==> src/rtl/serial_adder_pkg.sv <==
// Shared definitions for the bit-serial adder: FSM state encoding and counter sizing.
package serial_adder_pkg;

    typedef enum logic [1:0] {
        IDLE = 2'b00,
        RUN  = 2'b01,
        DONE = 2'b10
    } state_t;

    localparam int WIDTH_MIN = 2;
    localparam int WIDTH_MAX = 32;

    // One extra bit so the counter can represent WIDTH itself.
    function automatic int cnt_width(input int width);
        return $clog2(width) + 1;
    endfunction

endpackage

==> src/rtl/serial_fa_cell.sv <==
// One-bit full-adder cell used by the serial adder datapath.
module serial_fa_cell (
    input  logic x,
    input  logic y,
    input  logic c,
    output logic s,
    output logic co
);

    assign s  = x ^ y ^ c;
    assign co = (x & y) | (x & c) | (y & c);

endmodule

==> src/rtl/serial_adder.sv <==
// Bit-serial adder: one operand bit per clock, LSB first, through a single full-adder cell.
// Optional subtract mode is enabled with macro SERIAL_ADDER_SUB_EN.
module serial_adder
    import serial_adder_pkg::*;
#(
    parameter int WIDTH = 8
) (
    input  logic             clk,
    input  logic             rst,
    input  logic             start,
    input  logic [WIDTH-1:0] a,
    input  logic [WIDTH-1:0] b,
    input  logic             cin,
    input  logic             sub,
    output logic             busy,
    output logic             done,
    output logic [WIDTH-1:0] sum,
    output logic             cout
);

    localparam int CNT_W = cnt_width(WIDTH);
    localparam logic [CNT_W-1:0] CNT_LAST = CNT_W'(WIDTH - 1);

    state_t           state_r;
    logic [WIDTH-1:0] a_sh_r;
    logic [WIDTH-1:0] b_sh_r;
    logic [WIDTH-1:0] sum_r;
    logic             carry_r;
    logic [CNT_W-1:0] cnt_r;
    logic             busy_r;
    logic             done_r;

    logic [WIDTH-1:0] b_load_s;
    logic             c_load_s;
    logic             fa_s_s;
    logic             fa_co_s;

`ifdef SERIAL_ADDER_SUB_EN
    // Subtraction is a + ~b + 1, so invert B at load time and force the carry.
    always_comb begin
        b_load_s = b;
        c_load_s = cin;
        if (sub) begin
            b_load_s = ~b;
            c_load_s = 1'b1;
        end else begin
            b_load_s = b;
            c_load_s = cin;
        end
    end
`else
    logic unused_sub_s;

    assign b_load_s     = b;
    assign c_load_s     = cin;
    assign unused_sub_s = sub;
`endif

    serial_fa_cell u_fa (
        .x  (a_sh_r[0]),
        .y  (b_sh_r[0]),
        .c  (carry_r),
        .s  (fa_s_s),
        .co (fa_co_s)
    );

    // Control FSM and serial datapath with registered status outputs.
    always_ff @(posedge clk or posedge rst) begin
        if (rst) begin
            state_r <= IDLE;
            a_sh_r  <= '0;
            b_sh_r  <= '0;
            sum_r   <= '0;
            carry_r <= 1'b0;
            cnt_r   <= '0;
            busy_r  <= 1'b0;
            done_r  <= 1'b0;
        end else begin
            case (state_r)
                IDLE: begin
                    done_r <= 1'b0;
                    if (start) begin
                        a_sh_r  <= a;
                        b_sh_r  <= b_load_s;
                        carry_r <= c_load_s;
                        cnt_r   <= '0;
                        busy_r  <= 1'b1;
                        state_r <= RUN;
                    end else begin
                        busy_r  <= 1'b0;
                        state_r <= IDLE;
                    end
                end
                RUN: begin
                    a_sh_r  <= {1'b0, a_sh_r[WIDTH-1:1]};
                    b_sh_r  <= {1'b0, b_sh_r[WIDTH-1:1]};
                    sum_r   <= {fa_s_s, sum_r[WIDTH-1:1]};
                    carry_r <= fa_co_s;
                    cnt_r   <= cnt_r + CNT_W'(1);
                    if (cnt_r == CNT_LAST) begin
                        busy_r  <= 1'b0;
                        done_r  <= 1'b1;
                        state_r <= DONE;
                    end else begin
                        busy_r  <= 1'b1;
                        done_r  <= 1'b0;
                        state_r <= RUN;
                    end
                end
                DONE: begin
                    busy_r  <= 1'b0;
                    done_r  <= 1'b0;
                    state_r <= IDLE;
                end
                default: begin
                    busy_r  <= 1'b0;
                    done_r  <= 1'b0;
                    state_r <= IDLE;
                end
            endcase
        end
    end

    assign busy = busy_r;
    assign done = done_r;
    assign sum  = sum_r;
    assign cout = carry_r;

endmodule

==> config.mk <==
export PLATFORM = asap7
export DESIGN_NAME = serial_adder
export DESIGN_NICKNAME = d
export VERILOG_FILES = /design/src/rtl/serial_adder_pkg.sv /design/src/rtl/serial_fa_cell.sv /design/src/rtl/serial_adder.sv
export SDC_FILE = /design/constraint.sdc
export NUM_CORES = 1
export LEC_CHECK = 0
export BUFFER_PORTS_ARGS = -buffer_cell BUFx2_ASAP7_75t_R
export CORE_MARGIN = 2
export CORE_UTILIZATION = 37
export CORNER = TC
export CTS_BUF_LIST = BUFx4_ASAP7_75t_R
export CTS_CLUSTER_SIZE = 28
export DETAILED_ROUTE_END_ITERATION = 6
export SYNTH_ARGS = -nofsm -noshare
export SYNTH_HDL_FRONTEND = slang
export SYNTH_SLANG_ARGS = --single-unit
==> constraint.sdc <==
# times in ps, capacitances in fF
create_clock -name clk -period 264 [get_ports clk]
set_input_delay 52.8 -clock clk [delete_from_list [all_inputs] [get_ports clk]]
set_output_delay 52.8 -clock clk [all_outputs]
set_load 1 [all_outputs]
[Yosys cells after proc, flatten, opt, wreduce, memory -nomap -nowiden]
Index checks and enable logic that the tools add are counted.
Word-level totals
  flip-flop bits (word level): 33
  bits in latches: 0
  RAM bits: 0
  memory bits (read-only): 0
  bits of input ports: 21
  logic and storage cells: 38
  memories: 0
Cells by class
  add/subtract/negate cells: 1
  multiply operators: 0
  div/mod/pow operators: 0
  order comparisons: 0
  equal/unequal tests: 3
  shifts and indexed selects: 0
  mux-type cells: 16
  bitwise gates (word level): 7
  reductions and logical operators: 3
Operator list (count)
  $pmux 8 s2: 2
  $mux 8: 2
  $pmux 4 s2: 1
  $mux 1: 6
  $add 4x1->4 const B: 1
  $eq 4x3->1 const B: 1
  $mux 4: 1
  $pmux 1 s2: 2
  $pmux 2 s2: 1
  $and 1x1->1: 3
  $eq 2x1->1 const B: 1
  $logic_not 2->1: 1
  $mux 2: 1
  $ne 2x2->1 const B: 1
  $or 1x1->1: 2
  $reduce_and 2->1: 1
  $reduce_bool 2->1: 1
  $xor 1x1->1: 2

[Depth between registers and ports, before layout]
Gate-level depths: netlist (run 1).
  word-level depth: 4
  mapped depth: 6

[Cells and area by module]
A second synthesis (run 1) with hierarchy kept.
Second synthesis, totals
  cell total of the unflattened synthesis: 160
  area total of the unflattened synthesis: 23.226 um^2
Modules (own cells, without submodules)
  serial_adder: times used 1, cells an instance 157, area each 22.876 um^2, seq. area each 11.751 um^2
  serial_fa_cell: times used 1, cells an instance 3, area each 0.350 um^2, seq. area each 0.000 um^2

[Worst setup path after synthesis (run 1)]
Ideal clock, no wire load.
  path kind: flip-flop to flip-flop
  start: register done (netlist name)
  end: register a_sh_r[1]
  data arrival time: 186.8 ps
  required time: 239.8 ps
  setup slack: 53.1 ps
  stages on the path, launching flop included: 7
  period minus slack after synthesis: 210.9 ps
  path through: DFFASRHQNx1 BUFx12f INVx8 BUFx12f OR3x1 OA211x2 AOI21x1
RTL lines
  to (signal assigned): RTL line serial_adder.sv:95  | a_sh_r <= {1'b0, a_sh_r[WIDTH-1:1]};
  to (decl): RTL line serial_adder.sv:25  | logic [WIDTH-1:0] a_sh_r;

[Final worst setup path (run 1)]
  start: register done_r, in the netlist done
  end: output done
RTL lines
  from (decl): RTL line serial_adder.sv:31  | logic done_r;
  from (signal assigned): RTL line serial_adder.sv:77  | done_r <= 1'b0;
  from (signal assigned): RTL line serial_adder.sv:81  | done_r <= 1'b0;
  from (signal assigned): RTL line serial_adder.sv:102  | done_r <= 1'b1;
  to (decl): RTL line serial_adder.sv:16  | output logic done,
No word-level cell between the ends.

==> flow_summary.json, run 1 <==
{
  "synth_comb_area_leader": "compound AO/OA/AOI/OAI gates",
  "post_drt_wl_per_cell_um": 1.59,
  "root_buffer": "BUFx4",
  "status": "finished clean",
  "drtPass1Iterations": 3,
  "leakagePower_nw": 17.9,
  "numCtsBuffers": 5,
  "yosysTopAreaCell": "DFFASRHQNx1",
  "setup_viol": 0,
  "start_util": 0.384,
  "critPathKind": "reg2out",
  "num-nets-final": 247,
  "wirelength_m2_um": 190,
  "numPortBuffers": 30,
  "dieArea_um2": 145,
  "path_clk_slew_ps": 19,
  "drv_slew": 0,
  "sw_frac_of_total": 0.364,
  "critical-path-top-delay-family": "buffers and inverters",
  "path_cells": "BUFx3 > INVx8 > BUFx2",
  "grt_setup_unrepaired": "false",
  "tns_ps": 0,
  "clk_latency_ps": 55,
  "syn_inst": 160,
  "chipHeight_um": 12.1,
  "p_clk_frac": 0.116,
  "critical_path_required_ps": 211,
  "rows": 29,
  "ir_worst_vdd_mv": 4.68,
  "final_hold_viol_count": 0,
  "power.switching_mw": 0.266,
  "dpl_cell_area_um2": 28.6,
  "synthesis.area_um2": 24.0,
  "min_path_type": "in2async",
  "overflow": 0,
  "dr_wl_m4_um": 28,
  "finalCritPeriodShare": 0.904,
  "post-route-util": 0.468,
  "clock_sinks": 31,
  "yosysSeqAreaShare": 0.489,
  "ioPinCount": 32,
  "cts_max_level": 2,
  "gp_congestion": 0.523,
  "yosys.area_share.simple": 0.0934,
  "cts_buffer_depth": 2,
  "grt_max_degree": 32,
  "ys_top_cells_by_area": "DFFASRHQNx1, AO22x1, OR3x1",
  "period_needed_ps": 239,
  "cp-end-kind": "primary output",
  "viasPerCell": 5.88,
  "ant_nets": 0,
  "max_freq_mhz": 4190,
  "power_frac_seq": 0.362,
  "cp.buffers_inverters": 3,
  "fillers": 376,
  "final_area_um2": 29.3,
  "antennaDiodeCount": 0,
  "vias": 1670,
  "p_comb_frac": 0.522,
  "drive_above_1_share": 0.323,
  "drt_iter0_drc": 74,
  "holdBufCountCts": 0,
  "synth_xor_area_frac": 0.00667,
  "drv_cap": 0,
  "die_x_um": 12.1,
  "yosysWarnings": 1,
  "place_hpwl_um": 335,
  "synthAdderAreaFrac": 0.00849,
  "drc_errors": 0,
  "power_density_nw_per_um2": 25000,
  "synth_compound_area_frac": 0.280,
  "start_kind": "flip-flop",
  "cts.repair.resized": 0,
  "grt_pass1_vias": 1538,
  "slowest_stage": "DFFASRHQNx1",
  "relSlewSlack": 0.686,
  "cts_tree": "done",
  "path_max_fanout": 26,
  "synth.top_cell.area_share": 0.489,
  "totalWireLength_um": 452,
  "synthToLayoutAreaGrowth_pct": 21.7,
  "fin_skew_ps": 3.70,
  "p_int_mw": 0.465,
  "max_slew.worst_pin.slew_ps": 100,
  "slowest_delay_ps": 62,
  "crit_arrival_ps": 186,
  "grt_usage": 0.0382,
  "synth_seq_cells": 31,
  "netlist-cell-type-count": 26,
  "grt_pass1_wl_um": 716,
  "wl_m3_um": 211,
  "postSynthAreaPerCell_um2": 0.150,
  "core_um2": 62.6
}
==> cell type report <==
type                    count  area (um^2)  share of cell area
multi-input cells          86         9.35               0.319
well taps                  58         1.69              0.0578
inverters                  32         1.55              0.0528
repair buffers             38         2.89              0.0987
clock buffers               5        0.510              0.0174
clock inverters             3        0.175             0.00598
flip-flops and latches     31         11.8               0.402
tie cells                  31         1.36              0.0463
==> worst paths after layout <==
path,depth (start not counted),slack (ps),from,endpoint
max,3,25,done,done
min,3,29,rst,sum[0]
max reg2reg,4,46,state_r[0],a_sh_r[2]
min reg2reg,1,56,a_sh_r[5],a_sh_r[5]
max in group asynchronous,3,205,rst,a_sh_r[7]
min in group clk,3,35,a[0],a_sh_r[0]
==> through the flow <==
| stage | power [mW] | hold WS [ps] | worst slack (ps) | std cells |
|---|---|---|---|---|
| floorplan | 0.614 | 55.1 | 53.1 | 190 |
| detailed placement | 0.655 | 57.1 | 44.2 | 276 |
| global placement | 0.650 | 56.3 | 46.3 | 276 |
| finish | 0.731 | 28.8 | 25.3 | 284 |
| global route | 0.764 | 32.6 | 19.3 | 284 |
| CTS | 0.737 | 32.0 | 23.6 | 284 |
==> per-layer routing <==
| layer | global-route usage | up-vias | part of all wire |
|---|---|---|---|
| M4 | 0.0165 | 23 | 0.062 |
| M3 | 0.0711 | 77 | 0.47 |
| M7 | 0 | - | 0 |
| M5 | 0.0150 | 0 | 0.046 |
| M1 | - | 639 | - |
| M6 | 0 | 0 | 0 |
| M2 | 0.0845 | 931 | 0.42 |
==> power groups by stage <==
stage / Combinational (mW) / Sequential, mW / Clock [mW]
global placement: 0.381 / 0.269 / 0
finish: 0.382 / 0.265 / 0.0848
CTS: 0.386 / 0.265 / 0.0859
detailed placement: 0.385 / 0.269 / 0
global route: 0.404 / 0.269 / 0.0909
floorplan: 0.350 / 0.263 / 0
==> cells by family (layout without fill, tap and decap cells) <==
logic type | Yosys count | count (layout)
AOI/OAI and AO/OA | 59 | 59
xor gates and xnor gates | 1 | 1
adders and majority gates | 1 | 1
buffers and inverters | 42 | 78
DFF | 31 | 31
other | 1 | 31
and+or+nand+nor | 25 | 25
==> cells in the mapped netlist <==
cell type	count
OA211x2	7
OA21x2	12
INVx1	30
DFFASRHQNx1	31
OR2x2	2
INVx4	1
OR3x1	16
BUFx2	3
BUFx3	2
AO22x1	18
XNOR2x2	1
BUFx12f	2
AND3x1	1
AOI21x1	7
TIEHIx1	1
OAI22x1	1
AO32x1	1
OAI21x1	2
INVx8	1
FAx1	1
AND2x4	1
NAND2x1	3
AO21x1	10
BUFx6f	3
AND2x2	2
AO221x1	1
==> worst register-to-register path, delay by kind of cell (launching register included) <==
family / cells / stage delay (ps)
AND/OR/NAND/NOR: 1 / 30
buffers and inverters: 1 / 37
AO/OA/AOI/OAI: 2 / 51
flip-flops: 1 / 82
==> sequential cells by signal, indices dropped and copies added (netlist names) <==
register and cells:
a_sh_r 8, b_sh_r 8, sum 8, cnt_r 4, cout 1, done 1
state_r 1
==> repair_timing <==
action	in CTS	in global routing
setup buffers	1	0
endpoints found under the hold margin	0	0
endpoints found under the setup margin	1	0
==> cells in the final DEF, fill, tap and decap left out, drive strengths merged <==
cell type | Yosys | routed
AND3 | 1 | 1
AOI21 | 7 | 7
OA211 | 7 | 7
AO21 | 10 | 10
AO32 | 1 | 1
DFFASRHQN | 31 | 31
XNOR2 | 1 | 1
OR2 | 2 | 2
NAND2 | 3 | 3
BUF | 10 | 43
AO221 | 1 | 1
AO22 | 18 | 18
OAI22 | 1 | 1
INV | 32 | 35
AND2 | 3 | 3
OAI21 | 2 | 2
OA21 | 12 | 12
TIEHI | 1 | 31
FA | 1 | 1
OR3 | 16 | 16
(Power assumes the default switching activity.)
==> run 2: changes to the inputs <==
Settings changed: ABC_AREA from default to 1.
==> run 2 against run 1 <==
Effect of this change: non-clock buffer count down 2; sequential share of layout area is 0.40 points lower; core utilization increased by 2.8 points; flip-flop and latch count unchanged; worst hold slack worse by 11 ps; cell count decreased by 1.8%; clock skew decreased by 0.70 ps; critical path depth shrank 1; register-to-register slack worse by 8 ps; setup slack improved by 4.2 ps; total power decreased by 6.8%; routed wire length down 9.7%.
==> flow_summary.json, run 2 <==
{
  "rrSetupSlack_ps": 38,
  "min_path_type": "in2reg",
  "synth_commonest_cells": "DFFASRHQNx1, INVx1, NOR2x1",
  "drtPass1Iterations": 3,
  "fin_skew_ps": 3.00,
  "syn_inst": 154,
  "grt_usage": 0.0366,
  "critical-path-top-delay-family": "flip-flops",
  "setup_viol": 0,
  "synth_seq_cells": 31,
  "drc_errors": 0,
  "ant_nets": 0,
  "crit_arrival_ps": 182,
  "ioPinCount": 32,
  "synth.top_cell.area_share": 0.498,
  "drv_slew": 0,
  "drive_above_1_share": 0.296,
  "finalCritPeriodShare": 0.888,
  "yosysMostFrequentCell": "DFFASRHQNx1",
  "synthesis.area_um2": 23.6,
  "path_clk_slew_ps": 19,
  "path_cells": "INVx2 > BUFx2",
  "critical_path_required_ps": 211,
  "dieArea_um2": 144,
  "numPortBuffers": 30,
  "critPathKind": "reg2out",
  "place_hpwl_um": 321,
  "drv_cap": 0,
  "final_cell_mix": "DFFASRHQNx1, TIEHIx1, BUFx2",
  "cts.repair.resized": 0,
  "core_um2": 59.6,
  "relSlewSlack": 0.706,
  "fillers": 353,
  "antennaDiodeCount": 0,
  "finalPower_mw": 0.682,
  "clock_sinks": 31,
  "async_reset_ff_frac": 1.00,
  "grt_max_degree": 32,
  "start_kind": "flip-flop",
  "status": "finished clean",
  "chipHeight_um": 12.0,
  "power_density_nw_per_um2": 23100,
  "ys.flop_type": "DFFASRHQNx1",
  "hold_depth": 2,
  "vias": 1437,
  "setup_ws_ps": 29.6,
  "die_x_um": 12.0,
  "post_drt_wl_per_cell_um": 1.46,
  "num-nets-final": 244,
  "hold_end": "b_sh_r[7]",
  "cp-end-kind": "primary output",
  "viasPerCell": 5.15,
  "yosysSeqAreaShare": 0.498,
  "cts_tree": "done",
  "drt_iter0_drc": 46,
  "max_freq_mhz": 4270,
  "leakagePower_nw": 18.6,
  "r2r-end": "b_sh_r[1]",
  "slowest_stage": "DFFASRHQNx1",
  "postSynthAreaPerCell_um2": 0.153,
  "holdWs_ps": 17.4,
  "totalWireLength_um": 408,
  "cts_max_level": 2,
  "ir_worst_vdd_mv": 4.76,
  "grt_pass1_vias": 1348,
  "yosysWarnings": 1,
  "hp-start": "b[7]",
  "numCtsBuffers": 5,
  "holdBufCountCts": 0,
  "slowest_delay_ps": 87,
  "cp.buffers_inverters": 2,
  "cts_buffer_depth": 2,
  "r2r_cells": 5,
  "grt_pass1_wl_um": 678,
  "max_slew.worst_pin.slew_ps": 94.1,
  "clk_latency_ps": 54,
  "period_needed_ps": 234,
  "grt_setup_unrepaired": "false",
  "cts_setup_buffers": 0,
  "ys_top_cells_by_area": "DFFASRHQNx1, NOR2x1, NAND2x1",
  "root_buffer": "BUFx4",
  "netlist-cell-type-count": 26,
  "rows": 28,
  "synthToLayoutAreaGrowth_pct": 25.3,
  "post-route-util": 0.496,
  "path_max_fanout": 4,
  "r2r-start": "state_r[0]",
  "start_util": 0.396,
  "overflow": 0,
  "gp_congestion": 0.537,
  "pre_cts_slack_ps": 33.3,
  "tns_ps": 0,
  "yosysTopAreaCell": "DFFASRHQNx1",
  "final_hold_viol_count": 0
}
## run 2: changes by cell type after synthesis, sizes merged, moves of 4 or more
cell	delta
OAI21	+7
OR3	-16
INV	-8
NOR2	+22
BUF	-5
AOI22	+6
AO22	-16
OA211	-7
NAND2	+20
OR2	+4
OA21	-11
## run 2: logic make-up after synthesis
group | count (synthesis) | synth area share
AND/OR/NAND/NOR | 54 | 0.226
AO/OA/AOI/OAI | 37 | 0.183
flip-flops | 31 | 0.498
buffers and inverters | 29 | 0.0760
XOR/XNOR | 1 | 0.00680
adder cells (fa/ha/maj) | 1 | 0.00865
other | 1 | 0.00185
## run 2: power breakdown
part           internal [mW]  switching, mW  leakage [nW]
combinational          0.145          0.195          12.6
clock                 0.0483         0.0445         0.887
sequential             0.209         0.0407          5.08
## run 2: layout make-up
type                    instances  area, um^2  area share
inverters                      24        1.15      0.0390
clock inverters                 1      0.0583     0.00197
tie cells                      31        1.36      0.0459
flip-flops and latches         31        11.8       0.398
repair buffers                 36        2.89      0.0977
well taps                      56        1.63      0.0553
multi-input cells              93        10.0       0.338
clock buffers                   7       0.714      0.0242
## run 2: per-stage QoR
step	area, um^2	instances
after floorplan	24.9	184
after global placement	28.8	271
after detailed placement	28.8	271
after CTS	29.6	279
after global routing	29.6	279
final	29.6	279
## run 2: how the worst max path moves through the flow
stage / startpoint / endpoint / depth (start not counted)
floorplan: done / a_sh_r[2] / 4
global placement: done / a_sh_r[6] / 4
detailed placement: done / a_sh_r[5] / 4
CTS: done / done / 2
global route: done / done / 2
finish: done / done / 2
## run 2: per-layer routing
layer	share of wire	wire length, um	track usage
M2	0.42	172	0.0845
M3	0.45	184	0.0631
M4	0.071	29	0.0159
M5	0.051	21	0.0166
M6	0	0	0
M7	0	0	0
==> run 3: changes to the inputs <==
Settings changed: ABC_AREA 1 to default, BUFFER_PORTS_ARGS -buffer_cell BUFx2_ASAP7_75t_R to default, DONT_BUFFER_PORTS from default to 1.
Clock period 264 ps to 220 ps, I/O delays scaled along.
==> run 3 against run 2 <==
Effect of this change: the run now ends with setup timing unresolved; critical path type unchanged; cell count shrank 7.2%; global-route usage up 0.49 points; register-to-register slack lost 31 ps; count of clock-buffer cells in the layout is 1 lower.
==> flow_summary.json, run 3 (synthesis results as in run 1) <==
{
  "grt_pass1_vias": 1562,
  "fin_skew_ps": 3.01,
  "final_cell_mix": "DFFASRHQNx1, TIEHIx1, INVx1",
  "post_drt_wl_per_cell_um": 1.88,
  "critPathKind": "reg2out",
  "synthToLayoutAreaGrowth_pct": 15.8,
  "slowest_delay_ps": 82,
  "numPortBuffers": 0,
  "grt_pass1_wl_um": 786,
  "regArea_um2": 11.8,
  "slowest_stage": "DFFASRHQNx1",
  "viasPerCell": 6.22,
  "overflow": 0,
  "min_path_type": "in2async",
  "path_max_fanout": 6,
  "period_needed_ps": 221,
  "die_x_um": 12.1,
  "drv_slew": 0,
  "cp-end-kind": "primary output",
  "drtPass1Iterations": 2,
  "drive_above_1_share": 0.239,
  "ioPinCount": 32,
  "numCtsBuffers": 5,
  "setup_viol": 1,
  "cts_tree": "done",
  "max_freq_mhz": 4530,
  "chipHeight_um": 12.1,
  "core_um2": 62.6,
  "critical_path_required_ps": 176,
  "leakagePower_nw": 16.9,
  "dieArea_um2": 145,
  "path_clk_slew_ps": 19,
  "num-nets-final": 224,
  "drv_cap": 0,
  "finalPower_mw": 0.885,
  "drt_iter0_drc": 31,
  "crit_arrival_ps": 177,
  "start_kind": "flip-flop",
  "cts_max_level": 2,
  "place_hpwl_um": 351,
  "status": "complete, but fails checks",
  "gp_congestion": 0.545,
  "power_density_nw_per_um2": 31800,
  "start_util": 0.384,
  "path_cells": "INVx4 > BUFx6f",
  "clk_latency_ps": 53,
  "grt_max_degree": 32,
  "rows": 29,
  "grt_setup_unrepaired": "true",
  "grt_usage": 0.0414,
  "totalWireLength_um": 486,
  "violations": "setup timing",
  "ant_nets": 0,
  "multi_input_area_um2": 9.35,
  "fillers": 329,
  "antennaDiodeCount": 0,
  "vias": 1612,
  "drc_errors": 0,
  "final_hold_viol_count": 0,
  "relSlewSlack": 0.657,
  "max_slew.worst_pin.slew_ps": 110,
  "ir_worst_vdd_mv": 5.77,
  "root_buffer": "BUFx4",
  "clock_sinks": 31,
  "finalCritPeriodShare": 1.00,
  "setup_ws_ps": -0.882,
  "cts_buffer_depth": 2,
  "post-route-util": 0.445
}
-- run 3: changes by cell type in the layout (fill, tap and decap cells not counted), sizes merged, moves of 3 or more --
cell and change:
AOI22 -6, INV +7, OR2 -4, NAND2 -20
OR3 +16, BUF -22, AO22 +16, OAI21 -7
OA21 +11, OA211 +7, AOI21 -3, NOR2 -22
-- run 3: per-layer routing --
| layer | part of all wire | vias to the layer above | GRT usage | wire length [um] |
|---|---|---|---|---|
| M1 | - | 592 | - | - |
| M2 | 0.38 | 894 | 0.0833 | 184 |
| M3 | 0.47 | 99 | 0.0795 | 226 |
| M4 | 0.088 | 27 | 0.0221 | 43 |
| M5 | 0.064 | 0 | 0.0180 | 31 |
| M6 | 0 | 0 | 0 | 0 |
| M7 | 0 | - | 0 | 0 |
-- run 3: layout make-up --
type | instances | area share
Sequential cell | 31 | 0.422
Multi-Input combinational cell | 86 | 0.336
Inverter | 32 | 0.0555
Tie cell | 31 | 0.0487
Timing Repair Buffer | 15 | 0.0555
Tap cell | 58 | 0.0607
Clock buffer | 6 | 0.0220
-- run 3: per-stage QoR --
| stage | cell area (um^2) | instances | setup WS (ps) | hold WS (ps) | TNS (ps) |
|---|---|---|---|---|---|
| after floorplan | 25.4 | 190 | 9.05 | 55.1 | 0 |
| after detailed placement | 26.8 | 249 | 2.16 | 57.0 | 0 |
| after CTS | 27.6 | 256 | -3.04 | 7.76 | -3.04 |
| final | 27.8 | 259 | -0.882 | 3.26 | -0.882 |
| after global placement | 26.8 | 249 | 5.52 | 56.6 | 0 |
| after global routing | 27.8 | 259 | -7.45 | 6.77 | -7.45 |
-- run 3: worst max-delay path: cells and delay by family (launching register included) --
kind                   cells  cell delay, ps
DFF                        1              82
buffers and inverters      2              41
-- run 3: worst paths after layout --
check                            from   endpoint  slack, ps  depth (start not counted)
max in group asynchronous         rst  a_sh_r[7]        184                          2
hold reg to reg             a_sh_r[2]  a_sh_r[2]         56                          1
hold / removal                    rst     sum[0]          3                          2
min in group clk                 b[4]  b_sh_r[4]         11                          2
setup reg to reg           state_r[0]  a_sh_r[6]          8                          4
setup / recovery           state_r[0]       busy       -0.9                          2
-- run 3: what timing repair did --
action / in CTS / in global routing
resized for setup: 1 / 0
hold buffers: 0 / 0
setup buffers: 1 / 3
endpoints found under the setup margin: 1 / 2
cloned: 0 / 0
-- run 3: where the power goes --
| group | switching [mW] | internal, mW |
|---|---|---|
| Clock | 0.0505 | 0.0491 |
| Sequential | 0.0387 | 0.273 |
| Combinational | 0.228 | 0.245 |
